$ cat src/rtl/lcd_pkg.sv
// Shared types and constants for the HD44780 bus engine.
// The init ROM is only consulted when LCD_INIT_SEQ_EN is defined.
package lcd_pkg;

  typedef enum logic [2:0] {
    PWRUP,
    INIT_LOAD,
    SETUP,
    EN_HI,
    HOLD,
    EXEC,
    IDLE
  } lcd_state_t;

  localparam logic [7:0] CMD_CLEAR   = 8'h01;
  localparam logic [7:0] CMD_HOME    = 8'h02;
  localparam logic [7:0] CMD_FUNCSET = 8'h38;
  localparam logic [7:0] CMD_DISPON  = 8'h0C;
  localparam logic [7:0] CMD_ENTRY   = 8'h06;

  localparam int INIT_LEN = 4;
  localparam logic [7:0] INIT_ROM [INIT_LEN] = '{CMD_FUNCSET, CMD_DISPON, CMD_ENTRY, CMD_CLEAR};

  // Clear and both home encodings (0x02/0x03) need the long execution wait.
  function automatic logic is_long_cmd(input logic rs, input logic [7:0] b);
    return !rs && (b == CMD_CLEAR || b == CMD_HOME || b == 8'h03);
  endfunction

endpackage

$ cat src/rtl/lcd_delay_cnt.sv
// Loadable down-counter shared by every timed state of the bus engine.
// Holds at zero once expired; done is asserted while the count is zero.
module lcd_delay_cnt #(
  parameter int            CW      = 20,
  parameter logic [CW-1:0] RST_VAL = '0
) (
  input  logic          clk,
  input  logic          rst,
  input  logic          load,
  input  logic [CW-1:0] load_val,
  output logic          done
);

  logic [CW-1:0] cnt_reg;

  always_ff @(posedge clk) begin
    if (rst) begin
      cnt_reg <= RST_VAL;
    end else if (load) begin
      cnt_reg <= load_val;
    end else if (cnt_reg != '0) begin
      cnt_reg <= cnt_reg - 1'b1;
    end
  end

  assign done = (cnt_reg == '0);

endmodule

$ cat src/rtl/lcd_bus_engine.sv
// HD44780 8-bit write-only bus timing engine with power-up wait.
// Define LCD_INIT_SEQ_EN to run the built-in 4-command init sequence.
module lcd_bus_engine
  import lcd_pkg::*;
#(
  parameter int T_PWRUP = 750000,
  parameter int T_SETUP = 2,
  parameter int T_EN    = 24,
  parameter int T_HOLD  = 2,
  parameter int T_EXEC  = 2000,
  parameter int T_CLEAR = 82000,
  parameter int CW      = 20
) (
  input  logic       clk,
  input  logic       rst,
  input  logic       in_valid,
  input  logic       in_rs,
  input  logic [7:0] in_data,
  output logic       in_ready,
  output logic       init_done,
  output logic       lcd_en,
  output logic       lcd_rs,
  output logic       lcd_rw,
  output logic [7:0] lcd_db,
  output logic       lcd_rst
);

  localparam int T_MAX = (T_PWRUP > T_CLEAR) ? T_PWRUP : T_CLEAR;

  generate
    if (T_PWRUP < 1 || T_SETUP < 1 || T_EN < 1 || T_HOLD < 1 || T_EXEC < 1 || T_CLEAR < 1) begin : g_bad_zero
      $error("lcd_bus_engine: every T_* parameter must be at least 1");
    end
    if (longint'(T_MAX) >= (longint'(1) << CW) || T_EXEC > T_MAX || T_EN > T_MAX) begin : g_bad_cw
      $error("lcd_bus_engine: CW too narrow for the largest delay");
    end
  endgenerate

  localparam logic [CW-1:0] LD_PWRUP = CW'(T_PWRUP - 1);
  localparam logic [CW-1:0] LD_SETUP = CW'(T_SETUP - 1);
  localparam logic [CW-1:0] LD_EN    = CW'(T_EN - 1);
  localparam logic [CW-1:0] LD_HOLD  = CW'(T_HOLD - 1);
  localparam logic [CW-1:0] LD_EXEC  = CW'(T_EXEC - 1);
  localparam logic [CW-1:0] LD_CLEAR = CW'(T_CLEAR - 1);

  lcd_state_t    state_reg, state_next;
  logic          rs_reg, rs_next;
  logic [7:0]    db_reg, db_next;
  logic          en_reg;
  logic          init_done_reg;
  logic          done_set;
  logic          cnt_load;
  logic [CW-1:0] cnt_val;
  logic          cnt_done;
`ifdef LCD_INIT_SEQ_EN
  logic [1:0]    idx_reg;
  logic          idx_inc;
`endif

  lcd_delay_cnt #(.CW(CW), .RST_VAL(LD_PWRUP)) u_delay (
    .clk      (clk),
    .rst      (rst),
    .load     (cnt_load),
    .load_val (cnt_val),
    .done     (cnt_done)
  );

  always_comb begin
    state_next = state_reg;
    rs_next    = rs_reg;
    db_next    = db_reg;
    cnt_load   = 1'b0;
    cnt_val    = '0;
    done_set   = 1'b0;
`ifdef LCD_INIT_SEQ_EN
    idx_inc    = 1'b0;
`endif
    case (state_reg)
      PWRUP: begin
        if (cnt_done) begin
`ifdef LCD_INIT_SEQ_EN
          state_next = INIT_LOAD;
`else
          state_next = IDLE;
          done_set   = 1'b1;
`endif
        end
      end
`ifdef LCD_INIT_SEQ_EN
      INIT_LOAD: begin
        rs_next    = 1'b0;
        db_next    = INIT_ROM[idx_reg];
        state_next = SETUP;
        cnt_load   = 1'b1;
        cnt_val    = LD_SETUP;
      end
`endif
      SETUP: begin
        if (cnt_done) begin
          state_next = EN_HI;
          cnt_load   = 1'b1;
          cnt_val    = LD_EN;
        end
      end
      EN_HI: begin
        if (cnt_done) begin
          state_next = HOLD;
          cnt_load   = 1'b1;
          cnt_val    = LD_HOLD;
        end
      end
      HOLD: begin
        if (cnt_done) begin
          state_next = EXEC;
          cnt_load   = 1'b1;
          cnt_val    = is_long_cmd(rs_reg, db_reg) ? LD_CLEAR : LD_EXEC;
        end
      end
      EXEC: begin
        if (cnt_done) begin
          state_next = IDLE;
`ifdef LCD_INIT_SEQ_EN
          if (!init_done_reg) begin
            if (idx_reg == 2'd3) begin
              done_set = 1'b1;
            end else begin
              idx_inc    = 1'b1;
              state_next = INIT_LOAD;
            end
          end
`endif
        end
      end
      IDLE: begin
        // Bus registers only change here and in INIT_LOAD, i.e. on entry to SETUP.
        if (in_valid) begin
          rs_next    = in_rs;
          db_next    = in_data;
          state_next = SETUP;
          cnt_load   = 1'b1;
          cnt_val    = LD_SETUP;
        end
      end
      default: state_next = PWRUP;
    endcase
  end

  always_ff @(posedge clk) begin
    if (rst) begin
      state_reg     <= PWRUP;
      rs_reg        <= 1'b0;
      db_reg        <= 8'h00;
      en_reg        <= 1'b0;
      init_done_reg <= 1'b0;
    end else begin
      state_reg <= state_next;
      rs_reg    <= rs_next;
      db_reg    <= db_next;
      en_reg    <= (state_next == EN_HI);
      if (done_set) init_done_reg <= 1'b1;
    end
  end

`ifdef LCD_INIT_SEQ_EN
  always_ff @(posedge clk) begin
    if (rst) begin
      idx_reg <= 2'd0;
    end else if (idx_inc) begin
      idx_reg <= idx_reg + 2'd1;
    end
  end
`endif

  assign in_ready  = (state_reg == IDLE);
  assign init_done = init_done_reg;
  assign lcd_en    = en_reg;
  assign lcd_rs    = rs_reg;
  assign lcd_rw    = 1'b0;
  assign lcd_db    = db_reg;
  assign lcd_rst   = ~rst;

endmodule

$ cat config.mk
export PLATFORM = ihp-sg13g2
export DESIGN_NAME = lcd_bus_engine
export DESIGN_NICKNAME = d
export VERILOG_FILES = /design/src/rtl/lcd_pkg.sv /design/src/rtl/lcd_delay_cnt.sv /design/src/rtl/lcd_bus_engine.sv
export SDC_FILE = /design/constraint.sdc
export NUM_CORES = 1
export LEC_CHECK = 0
export BUFFER_PORTS_ARGS = -buffer_cell sg13g2_buf_2
export CORE_MARGIN = 18
export CORE_UTILIZATION = 60
export CTS_CLUSTER_DIAMETER = 30
export DETAILED_ROUTE_END_ITERATION = 8
export PLACE_DENSITY_LB_ADDON = 0.15
export SYNTH_ARGS = -nofsm -noshare
export SYNTH_HDL_FRONTEND = slang
export SYNTH_SLANG_ARGS = --single-unit
$ cat constraint.sdc
create_clock -name clk -period 3.3 [get_ports clk]
set_input_delay 0.33 -clock clk [delete_from_list [all_inputs] [get_ports clk]]
set_output_delay 0.33 -clock clk [all_outputs]
set_load 0.02 [all_outputs]
$ cat ihp-sg13g2_excerpts/config.mk
# From ihp-sg13g2/config.mk (excerpt)
# A value set with ?= is a default, which the design's own settings replace.
export DONT_USE_CELLS += \
sg13g2_lgcp_1 \
sg13g2_sighold \
sg13g2_slgcp_1 \
sg13g2_dfrbp_2
export MIN_ROUTING_LAYER    ?= Metal2
export MAX_ROUTING_LAYER    ?= Metal5
$ cat ihp-sg13g2_excerpts/tech.lef
# From ihp-sg13g2/lef/sg13g2_tech.lef (excerpt)
LAYER Metal1
  TYPE ROUTING ;
  DIRECTION HORIZONTAL ;
  PITCH 0.42 ;
  WIDTH 0.16 ;
END Metal1
LAYER Metal2
  TYPE ROUTING ;
  DIRECTION VERTICAL ;
  PITCH 0.48 ;
  WIDTH 0.20 ;
END Metal2
LAYER Metal3
  TYPE ROUTING ;
  DIRECTION HORIZONTAL ;
  PITCH 0.42 ;
  WIDTH 0.20 ;
END Metal3
LAYER Metal4
  TYPE ROUTING ;
  DIRECTION VERTICAL ;
  PITCH 0.48 ;
  WIDTH 0.20 ;
END Metal4
LAYER Metal5
  TYPE ROUTING ;
  DIRECTION HORIZONTAL ;
  PITCH 0.42 ;
  WIDTH 0.20 ;
END Metal5
# From ihp-sg13g2/lef/sg13g2_stdcell.lef (excerpt)
SITE CoreSite
  CLASS CORE ;
  SIZE 0.48 BY 3.78 ;
END CoreSite
$ cat ihp-sg13g2_excerpts/setRC.tcl
# From ihp-sg13g2/setRC.tcl (excerpt)
# Resistance in kohm and capacitance in pF, per um of wire. Final timing uses extracted values instead.
set_layer_rc -layer Metal2 -resistance 2.53519E-03 -capacitance 1.69121E-04
set_layer_rc -layer Metal3 -resistance 1.54329E-03 -capacitance 1.82832E-04
set_layer_rc -layer Metal4 -resistance 6.31424E-04 -capacitance 1.66454E-04
set_layer_rc -layer Metal5 -resistance 6.84051E-04 -capacitance 8.57431E-05
set_wire_rc -signal -resistance 2.07259E-03 -capacitance 1.73072E-04
set_wire_rc -clock -resistance 2.48603E-03 -capacitance 1.44812E-04
$ cat ihp-sg13g2_excerpts/cells.lib
/* Excerpt of the cell library that the flow read, with its values unchanged. Cells: for some kinds
   of gate, the type with the most instances after synthesis of the first run. Some cells of the
   worst setup path after layout of the first run are included. Delay tables are given for some arcs
   of that path. The other tables are samples, cut to their first index points. Everything else is
   left out. */
/* ihp-sg13g2/lib/sg13g2_stdcell_typ_1p20V_25C.lib */
library (sg13g2_stdcell_typ_1p20V_25C) {
  delay_model : table_lookup;
  capacitive_load_unit (1,pf);
  leakage_power_unit : "1pW";
  time_unit : "1ns";
  voltage_unit : "1V";
  input_threshold_pct_fall : 50;
  input_threshold_pct_rise : 50;
  nom_temperature : 25;
  nom_voltage : 1.2;
  output_threshold_pct_fall : 50;
  output_threshold_pct_rise : 50;
  slew_lower_threshold_pct_fall : 20;
  slew_lower_threshold_pct_rise : 20;
  slew_upper_threshold_pct_fall : 80;
  slew_upper_threshold_pct_rise : 80;
  operating_conditions (sg13g2_stdcell_typ_1p20V_25C) {
    process : 1;
    temperature : 25;
    voltage : 1.2;
  }
  power_lut_template (POWER_7x7ds1) {
    variable_1 : input_transition_time;
    variable_2 : total_output_net_capacitance;
  }
  lu_table_template (TIMING_DELAY_7x7ds1) {
    variable_1 : input_net_transition;
    variable_2 : total_output_net_capacitance;
  }
  power_lut_template (passive_POWER_7x1ds1) {
    variable_1 : input_transition_time;
  }
  cell (sg13g2_dfrbpq_1) {
    area : 48.9888;
    cell_leakage_power : 510.516;
    pin (Q) {
      direction : "output";
      function : "IQ";
      timing () {
        related_pin : "CLK";
        timing_sense : non_unate;
        timing_type : rising_edge;
        cell_fall (TIMING_DELAY_7x7ds1) {
          index_1 ("0.0186, 0.0966, 0.174, 0.3294, 0.6408, 1.263, 2.5074");
          index_2 ("0.001, 0.0234, 0.039, 0.0648, 0.108, 0.18, 0.3");
          values ( \
            "0.154285, 0.209118, 0.243731, 0.300859, 0.396453, 0.555453, 0.820278", \
            "0.191894, 0.246853, 0.281603, 0.338701, 0.434144, 0.593605, 0.857955", \
            "0.217177, 0.272107, 0.306819, 0.363899, 0.459339, 0.618299, 0.883161", \
            "0.253708, 0.308658, 0.343414, 0.400468, 0.495945, 0.654813, 0.919667", \
            "0.304544, 0.359502, 0.394272, 0.451322, 0.546755, 0.705678, 0.97054", \
            "0.373717, 0.428682, 0.463415, 0.520528, 0.615938, 0.774976, 1.03977", \
            "0.460282, 0.51517, 0.549932, 0.607023, 0.702482, 0.861511, 1.12629" \
          );
        }
      }
    }
    pin (CLK) {
      direction : "input";
      capacitance : 0.00276968;
      internal_power () {
        rise_power (passive_POWER_7x1ds1) {
          index_1 ("0.0186, 0.0966");
          values ( \
            "0.0110468, 0.0106605" \
          );
        }
      }
    }
    pin (D) {
      direction : "input";
      capacitance : 0.00141962;
    }
    pin (RESET_B) {
      direction : "input";
      capacitance : 0.00508666;
    }
    ff (IQ,IQN) {
      clear : "RESET_B'";
      clocked_on : "CLK";
      next_state : "D";
    }
  }
  cell (sg13g2_nand2_1) {
    area : 7.2576;
    cell_leakage_power : 81.2456;
    pin (Y) {
      direction : "output";
      function : "!(A*B)";
      internal_power () {
        related_pin : "B";
        rise_power (POWER_7x7ds1) {
          index_1 ("0.0186, 0.0966");
          index_2 ("0.001, 0.0234");
          values ( \
            "0.00191815, 0.00206323", \
            "0.00176814, 0.00192937" \
          );
        }
      }
    }
    pin (A) {
      direction : "input";
      capacitance : 0.00288593;
    }
    pin (B) {
      direction : "input";
      capacitance : 0.00297812;
    }
  }
  cell (sg13g2_nand3_1) {
    area : 9.072;
    pin (Y) {
      direction : "output";
      function : "!(A*B*C)";
      timing () {
        related_pin : "A";
        timing_sense : negative_unate;
        timing_type : combinational;
        cell_fall (TIMING_DELAY_7x7ds1) {
          index_1 ("0.0186, 0.0966, 0.174, 0.3294, 0.6408, 1.263, 2.5074");
          index_2 ("0.001, 0.0234, 0.039, 0.0648, 0.108, 0.18, 0.3");
          values ( \
            "0.0439296, 0.180243, 0.273306, 0.426913, 0.684112, 1.11264, 1.82685", \
            "0.0694206, 0.217081, 0.310674, 0.464647, 0.722055, 1.15111, 1.86538", \
            "0.0856332, 0.252329, 0.347774, 0.502035, 0.759518, 1.18809, 1.90242", \
            "0.108146, 0.311207, 0.416124, 0.575859, 0.834069, 1.2623, 1.97746", \
            "0.140848, 0.401689, 0.527262, 0.708536, 0.98259, 1.41476, 2.12781", \
            "0.187646, 0.531913, 0.692326, 0.915855, 1.23504, 1.70455, 2.43509", \
            "0.254861, 0.712685, 0.926169, 1.21319, 1.61689, 2.17871, 2.99382" \
          );
        }
      }
    }
    pin (A) {
      direction : "input";
      capacitance : 0.00287977;
    }
    pin (B) {
      direction : "input";
      capacitance : 0.00300949;
    }
    pin (C) {
      direction : "input";
      capacitance : 0.00297917;
    }
  }
  cell (sg13g2_nor4_2) {
    area : 21.7728;
    pin (Y) {
      direction : "output";
      function : "!(A+B+C+D)";
      timing () {
        related_pin : "A";
        timing_sense : negative_unate;
        timing_type : combinational;
        cell_rise (TIMING_DELAY_7x7ds1) {
          index_1 ("0.0186, 0.0966, 0.174, 0.3294, 0.6408, 1.263, 2.5074");
          index_2 ("0.001, 0.0468, 0.078, 0.1296, 0.216, 0.36, 0.6");
          values ( \
            "0.111204, 0.386114, 0.570494, 0.875226, 1.38517, 2.23498, 3.65122", \
            "0.13666, 0.41212, 0.597162, 0.9026, 1.41326, 2.26325, 3.67965", \
            "0.153314, 0.431654, 0.616906, 0.92241, 1.43355, 2.28362, 3.69974", \
            "0.175937, 0.465974, 0.651832, 0.95763, 1.47227, 2.31937, 3.73643", \
            "0.202236, 0.523651, 0.715443, 1.02435, 1.53574, 2.3867, 3.80406", \
            "0.226634, 0.61119, 0.819002, 1.14323, 1.66535, 2.51877, 3.93516", \
            "0.251214, 0.738489, 0.981652, 1.3404, 1.89618, 2.77534, 4.20275" \
          );
        }
      }
    }
    pin (A) {
      direction : "input";
      capacitance : 0.00575888;
    }
    pin (B) {
      direction : "input";
      capacitance : 0.00571716;
    }
    pin (C) {
      direction : "input";
      capacitance : 0.00567206;
    }
    pin (D) {
      direction : "input";
      capacitance : 0.00553397;
    }
  }
  cell (sg13g2_o21ai_1) {
    area : 9.072;
    cell_leakage_power : 126.64;
    pin (Y) {
      direction : "output";
      function : "!((A1+A2)*B1)";
    }
    pin (A1) {
      direction : "input";
      capacitance : 0.00337155;
    }
    pin (A2) {
      direction : "input";
      capacitance : 0.0033406;
    }
    pin (B1) {
      direction : "input";
      capacitance : 0.00320963;
    }
  }
}
# Word level (Yosys, flattened, before mapping)
# Index checks and enable logic that the tools add are counted.
totals:
  regBits: 34
  latch_bits: 0
  mem_bits_rw: 0
  romBits: 0
  in_bits: 12
  n_memories: 0
op_classes:
  add_sub_neg: 1
  mul: 0
  n_div: 0
  order_cmp: 0
  n_eq_ne: 9
  shift: 0
  n_mux: 18
  bitwise: 1
  n_reduce_logical: 11
ops:
  columns: ["cell", "count"]
  rows:
  - ["one-hot mux 17 bit (4 select lines)", 1]
  - ["2-to-1 mux 20 bit", 2]
  - ["2-to-1 mux 17 bit", 2]
  - ["zero test 20 bit", 1]
  - ["nonzero test 20 bit", 1]
  - ["subtractor 20 x 1 -> 20 bit (second input constant)", 1]
  - ["equality test 8 x 2 -> 1 bit (second input constant)", 2]
  - ["2-to-1 mux 3 bit", 5]
  - ["one-hot mux 3 bit (5 select lines)", 1]
  - ["equality test 3 x 2 -> 1 bit (second input constant)", 3]
  - ["equality test 3 bit (second input constant)", 3]
  - ["equality test 8 x 1 -> 1 bit (second input constant)", 1]
  - ["2-to-1 mux 1 bit", 5]
  - ["2-to-1 mux 5 bit", 1]
  - ["zero test 3 bit", 1]
  - ["OR reduction 3 bit", 1]
  - ["logical OR 1 bit", 2]
  - ["one-hot mux 1 bit (2 select lines)", 1]
  - ["AND reduction 2 bit", 1]
  - ["nonzero test 2 bit", 1]
  - ["OR reduction 2 bit", 1]
  - ["logical AND 1 bit", 1]
  - ["zero test 1 bit", 1]
  - ["NOT 1 bit", 1]

# Depth between registers and ports, before layout
# Gate-level depths: netlist of the first run.
depth:
  word_depth: 8
  depth_mapped: 8
  depth_no_buf: 5

# Cells and area by module
# Synthesis of the first run repeated with hierarchy kept, for this count alone.
unflattened:
  hier_cells: 231
  area_unflattened_um2: 3670.5
by_module_without_submodules:
  columns: ["mod", "n_inst", "cells_per_inst", "area_each_um2"]
  rows:
  - ["lcd_delay_cnt", 1, 146, 2244.4]
  - ["lcd_bus_engine", 1, 85, 1426.1]

# Least setup slack after synthesis of the first run
# OpenSTA, ideal clock, no wires.
synth_path:
  kind: "flip-flop to flip-flop"
  from: "register u_delay.cnt_reg[0]"
  to: "register u_delay.cnt_reg[18]"
  t_arrival_ns: 1.092
  path_slack_ns: 2.078
  path_stages_with_launch: 7
  path_buffers: 1
  path_cell_list: "dfrbpq_1 nor4_2 nand3_1 buf_4 nor4_2 mux2_1 nor3_1"
synth_via:
  elab_chain_len: 4
  word_cells_on_any_way: 8
synth_rtl:
  columns: ["element", "line", "source"]
  rows:
  - ["from (decl)", "lcd_delay_cnt.sv:14", "logic [CW-1:0] cnt_reg;"]
  - ["from (signal assigned)", "lcd_delay_cnt.sv:20", "cnt_reg <= load_val;"]
  - ["from (signal assigned)", "lcd_delay_cnt.sv:22", "cnt_reg <= cnt_reg - 1'b1;"]
  - ["parallel branches: the longest is 4 deep, another holds subtractor 20 x 1 -> 20 bit", null, null]
# Several ways; the timed one is not identified. The select of a mux whose other input is x is not followed.
# A chain may end at the register's enable or synchronous reset.

# Worst setup path after layout of the first run
layout_path:
  from: "register u_delay.cnt_reg[0]"
  to: "register u_delay.cnt_reg[15]"
layout_via:
  elab_chain_len: 4
  word_cells_on_any_way: 10
layout_rtl:
  columns: ["element"]
  rows:
  - ["parallel branches: the longest is 4 deep, another holds subtractor 20 x 1 -> 20 bit"]
# Several ways; the timed one is not identified. The select of a mux whose other input is x is not followed.

# Use of the excerpt's cells after synthesis of the first run
synth_cell_usage:
  columns: ["cell", "count", "area_um2"]
  rows:
  - ["dfrbpq_1", 34, 1665.6]
  - ["nand2_1", 23, 166.9]
  - ["o21ai_1", 18, 163.3]
  - ["nand3_1", 6, 54.4]
  - ["nor4_2", 4, 87.1]
  - ["other types (30)", 115, 1244.6]
  - ["total", 200, 3382.0]

# Cell delays on the worst setup path of the routed design of the first run
# Loads are pin plus wire capacitance. Wire resistance can move a delay away from a plain table lookup.
layout_launch:
  kind: "flip-flop to flip-flop"
  launch_clock_arrival_ns: 0.2152
layout_path_arcs:
  columns: ["cell", "arc", "edges", "input_wire_delay_ns", "input_transition_ns", "load_cap_pF", "cell_delay_ns", "t_out_ns"]
  rows:
  - ["dfrbpq_1", "CLK -> Q", "rise -> fall", 0.0000, 0.0372, 0.0256, 0.2229, 0.4381]
  - ["nor4_2", "A -> Y", "fall -> rise", 0.0002, 0.0842, 0.0305, 0.3093, 0.7476]
  - ["nand3_1", "A -> Y", "rise -> fall", 0.0008, 0.3033, 0.0224, 0.2924, 1.0408]
  - ["buf_1", "A -> X", "fall -> fall", 0.0001, 0.2452, 0.0443, 0.2242, 1.2652]
  - ["nor3_2", "B -> Y", "fall -> rise", 0.0003, 0.1430, 0.0142, 0.1601, 1.4255]
  - ["mux2_1", "S -> X", "rise -> fall", 0.0002, 0.1308, 0.0040, 0.1901, 1.6159]
  - ["nor3_1", "C -> Y", "fall -> rise", 0.0000, 0.0377, 0.0029, 0.0779, 1.6938]
layout_path_end:
  t_arrival_ns: 1.6939
  t_required_ns: 3.3855
  path_slack_ns: 1.6916

==> impl_metrics.json, run 1 <==
{
  "num_tap_cells": 0,
  "gpl.final_weighted_congestion": 0.4477,
  "vias": 1466,
  "route.antenna.remaining_nets": 0,
  "cts_tree": "done",
  "setup_total_negative_slack_ns": 0,
  "drt_first_iter_violations": 83,
  "worst_hold_startpoint": "rst",
  "metal4WireLength_um": 63,
  "routedWlPerCell_um": 19.39,
  "number_of_clock_sinks_seen_by_cts": 34,
  "root_buffer": "sg13g2_buf_4",
  "placementRows": 19,
  "finalSetupViolCount": 0,
  "finalHoldViolCount": 0,
  "wl_mm": 5.234,
  "fanout_violations": 0,
  "seqCellArea_mm2": 0.001666,
  "antenna_fix_cells": 0,
  "first_pass_iters": 6,
  "cp_max_fo": 8,
  "die-width_um": 111.1,
  "layout-area-overhead-vs-synth_pct": 16.26,
  "critical_path.n_buffers_inverters": 1,
  "worst-r2r-setup-slack_ns": 1.69,
  "post-dp-hpwl_mm": 4.139,
  "cts_setup_buffers": 0,
  "global_route_wire_length_before_repair_mm": 8.553,
  "dpl_worst_slack_ns": 1.689,
  "hold_path_end": "lcd_db[2]",
  "timing.final.max_slew_violations": 0,
  "worst_hold_path.num_cells": 2,
  "die_height_um": 111.1,
  "cpMaxStageDelayCell": "sg13g2_nor4_2",
  "worstReg2RegStart": "u_delay.cnt_reg[0]",
  "count_of_fill_cells_added_during_filler_insertion": 261,
  "timing.fmax_mhz": 621.7,
  "post_syn_area_mm2": 0.003382,
  "arrival_ns": 1.69,
  "boundaryPins": 26,
  "largest_register_ff_count": 20,
  "yosys_register_bits": 34,
  "criticalPathCategory": "reg -> reg",
  "timing.final.crit_share_pct": 48.74,
  "yosys_top_cell_by_area": "sg13g2_dfrbpq_1",
  "finish.net_count": 278,
  "ir_drop_mv": 0.9537,
  "critPathLaunchType": "flop",
  "synth_area_per_cell_um2": 16.91,
  "core_box_area_mm2": 0.005343,
  "clock_path_buffers": 2,
  "r2r_cells": 6,
  "path_class_of_the_lowest_slack_min_delay_path": "in -> reg",
  "cts_resized": 0,
  "synth_top_flop_cell": "sg13g2_dfrbpq_1",
  "post_cts_hold_buffer_count": 0,
  "leakage_uw": 0.1036,
  "critical_path.reg2reg.endpoint": "u_delay.cnt_reg[15]",
  "synth_cells": 200,
  "result_of_the_run": "completed",
  "fin_ws_ns": 1.692,
  "grt_util_all_layers_pct": 6.365,
  "cp_slowest_stage_delay_ns": 0.31,
  "grt_antenna_before_repair": 0,
  "worstMarginPinSlew_ns": 0.3033,
  "synth.distinct_cells": 35,
  "finalWorstPathRequiredPeriod_ns": 1.608,
  "globalRoute.totalOverflow": 0,
  "grt_max_degree": 9,
  "initial_core_utilization_pct": 63.29,
  "multi_input_comb_area_mm2": 0.001540,
  "die_area_mm2": 0.01234,
  "seq_area_frac_synth_pct": 49.25,
  "drt_drc_violations_left": 0,
  "fin_worst_skew_ns": 0.005487,
  "via_count_of_the_first_global_routing_pass": 1495,
  "cts-htree-levels": 3,
  "max_cap_viol_count": 0,
  "grt_setup_unrepaired": "no",
  "ys_warn_count": 1,
  "top_cells_by_area_synth": "sg13g2_dfrbpq_1, sg13g2_nand2_1, sg13g2_o21ai_1",
  "max-slew-margin-rel_pct": 87.91,
  "netlist.area_leader.share_pct": 49.25,
  "layout-drive-gt1-share_pct": 16.67,
  "worst_setup_path_end_kind": "flop",
  "cts_made_buffers": 9,
  "insertion_delay_ns": 0.22,
  "commonest_cells_after_routing_fill_and_taps_aside": "sg13g2_dfrbpq_1, sg13g2_tiehi, sg13g2_buf_2",
  "clk_pin_slew_worst_paths_ns": 0.04,
  "vias_per_cell": 5.430,
  "metal3_wirelength_mm": 2.160,
  "port_buffers": 24,
  "crit_required_ns": 3.39,
  "route.layer.metal2.wl_mm": 3.010,
  "crit_family": "simple AND/OR/NAND/NOR gates",
  "critical_path.cell_chain": "nor4_2, nand3_1, buf_1, nor3_2, mux2_1, nor3_1",
  "power_per_cell_area_mw_per_mm2": 193.3
}
==> where the power goes <==
part | total (µW) | switching [µW] | internal, µW
Sequential | 541 | 2.13 | 539
Clock | 199 | 93.6 | 105
Combinational | 19.8 | 12.6 | 7.20
==> worst max path at each step <==
stage                                to  slack, ns  depth (start not counted)                from
floorplan           u_delay.cnt_reg[18]       2.08                          6  u_delay.cnt_reg[0]
global placement    u_delay.cnt_reg[18]       1.72                          6  u_delay.cnt_reg[0]
detailed placement  u_delay.cnt_reg[18]       1.69                          6  u_delay.cnt_reg[0]
CTS                 u_delay.cnt_reg[18]       1.68                          6  u_delay.cnt_reg[0]
global route        u_delay.cnt_reg[18]       1.54                          6  u_delay.cnt_reg[0]
finish              u_delay.cnt_reg[15]       1.69                          6  u_delay.cnt_reg[0]
==> synth_stat cells, drive strengths merged (3+ instances only) <==
master	count
dfrbpq	34
nand2	25
o21ai	18
a21oi	16
nor3	16
buf	10
xnor2	9
nor2	8
nor4	8
nand2b	7
inv	6
nand3	6
a21o	5
and2	4
nor2b	4
or2	4
xor2	4
or4	3
==> kinds of logic after synthesis <==
family,share of synthesized area (%)
AND/OR/NAND/NOR,26.72
AO/OA/AOI/OAI,12.18
flip-flops,49.25
buffers and inverters,4.775
XOR/XNOR,5.579
multiplexers,1.073
other,0.4292
==> routing by layer <==
layer / part of all wire, % / GRT usage, % / up-vias
Metal1: - / - / 820
Metal2: 58 / 16.66 / 632
Metal3: 41 / 9.702 / 14
Metal4: 1.2 / 0 / 0
Metal5: 0 / 0 / -
==> cell type report <==
cell class                      count  area share (%)
Sequential cell                    34           42.36
Multi-Input combinational cell    148           39.18
Timing Repair Buffer               32           7.014
Tie cell                           35           6.461
Clock buffer                        9           3.323
Clock inverter                      6          0.8306
Inverter                            6          0.8306
==> per-stage QoR <==
stage	utilization, %	instances	power [µW]	instance area (µm²)	hold WS, ns
6_report	73.58	270	759.9	3932	0.2685
2_1_floorplan	-	233	558.5	3622	0.2882
5_1_grt	73.58	270	788.0	3932	0.2497
4_1_cts	73.58	270	764.7	3932	0.2652
3_3_place_gp	70.53	255	566.1	3769	0.2872
3_5_place_dp	70.53	255	566.1	3769	0.2768
Note: power is estimated with default switching activity, not from simulation.
==> run 2, diff against run 1 <==
--- a/config.mk
+++ b/config.mk
@@ -7,7 +7,7 @@
 export LEC_CHECK = 0
 export BUFFER_PORTS_ARGS = -buffer_cell sg13g2_buf_2
 export CORE_MARGIN = 18
-export CORE_UTILIZATION = 60
+export CORE_UTILIZATION = 57
 export CTS_CLUSTER_DIAMETER = 30
 export DETAILED_ROUTE_END_ITERATION = 8
 export PLACE_DENSITY_LB_ADDON = 0.15
==> constraint.sdc (replaced) <==
create_clock -name clk -period 1.5 [get_ports clk]
set_input_delay 0.15 -clock clk [delete_from_list [all_inputs] [get_ports clk]]
set_output_delay 0.15 -clock clk [all_outputs]
set_load 0.02 [all_outputs]
==> run 2 against run 1 <==
  * Non-clock buffer count increased by 5
  * Clock power increased by 120%
  * Clock-buffer cell count unchanged
  * Register-to-register slack got worse by 1.6 ns
  * Combinational power increased by 120%
  * Power increased by 120%
  * Highest routed layer unchanged
==> impl_metrics.json, run 2 (synthesis results as in run 1) <==
{
  "result_of_the_run": "completed",
  "post-dp-hpwl_mm": 4.239,
  "grt_util_all_layers_pct": 6.797,
  "arrival_ns": 1.47,
  "timing.fmax_mhz": 717.5,
  "cp_slowest_stage_delay_ns": 0.31,
  "worst_hold_path.num_cells": 2,
  "root_buffer": "sg13g2_buf_4",
  "path_class_of_the_lowest_slack_min_delay_path": "in -> reg",
  "core_box_area_mm2": 0.005770,
  "gpl.final_weighted_congestion": 0.5057,
  "grt_setup_unrepaired": "no",
  "grt_antenna_before_repair": 0,
  "largest_register_ff_count": 20,
  "finalHoldViolCount": 0,
  "post_cts_hold_buffer_count": 0,
  "leakage_uw": 0.1299,
  "fin_worst_skew_ns": 0.005337,
  "worstMarginPinSlew_ns": 0.2668,
  "setup_total_negative_slack_ns": 0,
  "vias_per_cell": 5.680,
  "global_route_wire_length_before_repair_mm": 9.446,
  "antenna_fix_cells": 0,
  "via_count_of_the_first_global_routing_pass": 1645,
  "die-width_um": 113.0,
  "criticalPathCategory": "reg -> reg",
  "vias": 1562,
  "fanout_violations": 0,
  "routedWlPerCell_um": 20.81,
  "worstReg2RegStart": "u_delay.cnt_reg[10]",
  "finish.net_count": 283,
  "grt_max_degree": 9,
  "crit_family": "simple AND/OR/NAND/NOR gates",
  "placement.cell_area_mm2": 0.003790,
  "die_area_mm2": 0.01278,
  "placementRows": 20,
  "port_buffers": 24,
  "power_per_cell_area_mw_per_mm2": 423.0,
  "route.layer.metal2.wl_mm": 3.171,
  "critical_path.cell_chain": "or4_1, nor3_2, and2_1, buf_1, nand2_1, a221oi_1",
  "critical_path.n_buffers_inverters": 1,
  "r2r_cells": 6,
  "hold_path_end": "lcd_db[1]",
  "number_of_clock_sinks_seen_by_cts": 34,
  "first_pass_iters": 4,
  "final_cell_area_mm2": 0.003968,
  "cts_tree": "done",
  "boundaryPins": 26,
  "drt_first_iter_violations": 70,
  "cts_made_buffers": 9,
  "route.antenna.remaining_nets": 0,
  "cp.depth": 6,
  "globalRoute.totalOverflow": 0,
  "cp_max_fo": 7,
  "wl_mm": 5.722,
  "finalSetupViolCount": 0,
  "layout-drive-gt1-share_pct": 16.36,
  "layout-area-overhead-vs-synth_pct": 17.33,
  "drt_drc_violations_left": 0,
  "worst_setup_path_end_kind": "flop",
  "metal3_wirelength_mm": 2.376,
  "finalWorstPathRequiredPeriod_ns": 1.394,
  "insertion_delay_ns": 0.22,
  "max_cap_viol_count": 0,
  "worst-r2r-setup-slack_ns": 0.11,
  "timing.final.crit_share_pct": 92.91,
  "count_of_fill_cells_added_during_filler_insertion": 285,
  "cpMaxStageDelayCell": "sg13g2_or4_1",
  "worst_hold_startpoint": "rst",
  "metal4WireLength_um": 175,
  "clk_pin_slew_worst_paths_ns": 0.04,
  "critical_path.reg2reg.endpoint": "state_reg[1]",
  "num_tap_cells": 0,
  "clock_path_buffers": 2,
  "die_height_um": 113.0,
  "ir_drop_mv": 4.643,
  "timing.final.max_slew_violations": 0,
  "max-slew-margin-rel_pct": 89.36,
  "initial_core_utilization_pct": 58.62,
  "cts-htree-levels": 3,
  "commonest_cells_after_routing_fill_and_taps_aside": "sg13g2_dfrbpq_1, sg13g2_tiehi, sg13g2_buf_2",
  "crit_required_ns": 1.57,
  "critPathLaunchType": "flop"
}
## run 2: cell count changes in the layout (fill, tap and decap cells not counted)
cell,change
sg13g2_buf_1,+5
## run 2: worst max path at each step
stage	end	from
5_1_grt	state_reg[1]	u_delay.cnt_reg[10]
4_1_cts	state_reg[1]	u_delay.cnt_reg[10]
2_1_floorplan	u_delay.cnt_reg[18]	u_delay.cnt_reg[0]
6_report	state_reg[1]	u_delay.cnt_reg[10]
3_3_place_gp	state_reg[1]	u_delay.cnt_reg[10]
3_5_place_dp	state_reg[1]	u_delay.cnt_reg[10]
## run 2: worst register-to-register path, delay by kind of cell, from the launching register on
kind	cells	stage delay, ns
compound gates	1	0.15
buf+inv	1	0.16
flops	1	0.23
simple gates	4	0.70
## run 2: cell type report
| cell class | count | area (µm²) | area share [%] |
|---|---|---|---|
| clock inverter | 6 | 32.66 | 0.8230 |
| timing repair buffer | 37 | 312.1 | 7.865 |
| tie | 35 | 254.0 | 6.401 |
| clock buffer | 9 | 130.6 | 3.292 |
| sequential | 34 | 1666 | 41.98 |
| inverter | 6 | 32.66 | 0.8230 |
| multi-input combinational | 148 | 1540 | 38.82 |
## run 2: metal layers
| layer | vias to the layer above | part of all wire [%] | GRT usage (%) |
|---|---|---|---|
| Metal1 | 829 | - | - |
| Metal2 | 694 | 55 | 17.89 |
| Metal3 | 39 | 42 | 10.24 |
| Metal4 | 0 | 3.1 | 0 |
| Metal5 | - | 0 | 0 |
## run 2: power breakdown
part           internal (µW)  switching [µW]
combinational           15.8            27.2
clock                    231             213
sequential              1190            4.71
total                   1430             245
## run 2: stage by stage
stage	setup slack, ns	hold slack, ns	std cells	utilization, %	total power [µW]
after global routing	0.01542	0.07628	275	68.77	1736
after global placement	0.1643	0.2812	258	65.69	1245
after floorplan	0.2777	0.2558	233	-	1229
final	0.1063	0.09543	275	68.77	1679
after CTS	0.1165	0.08901	273	68.52	1690
after detailed placement	0.1354	0.3006	258	65.69	1245
## run 2: repair_timing
action / 4_1_cts / 5_1_grt
setup endpoints to repair: 0 / 1
resized for setup: 0 / 0
setup buffers: 0 / 2
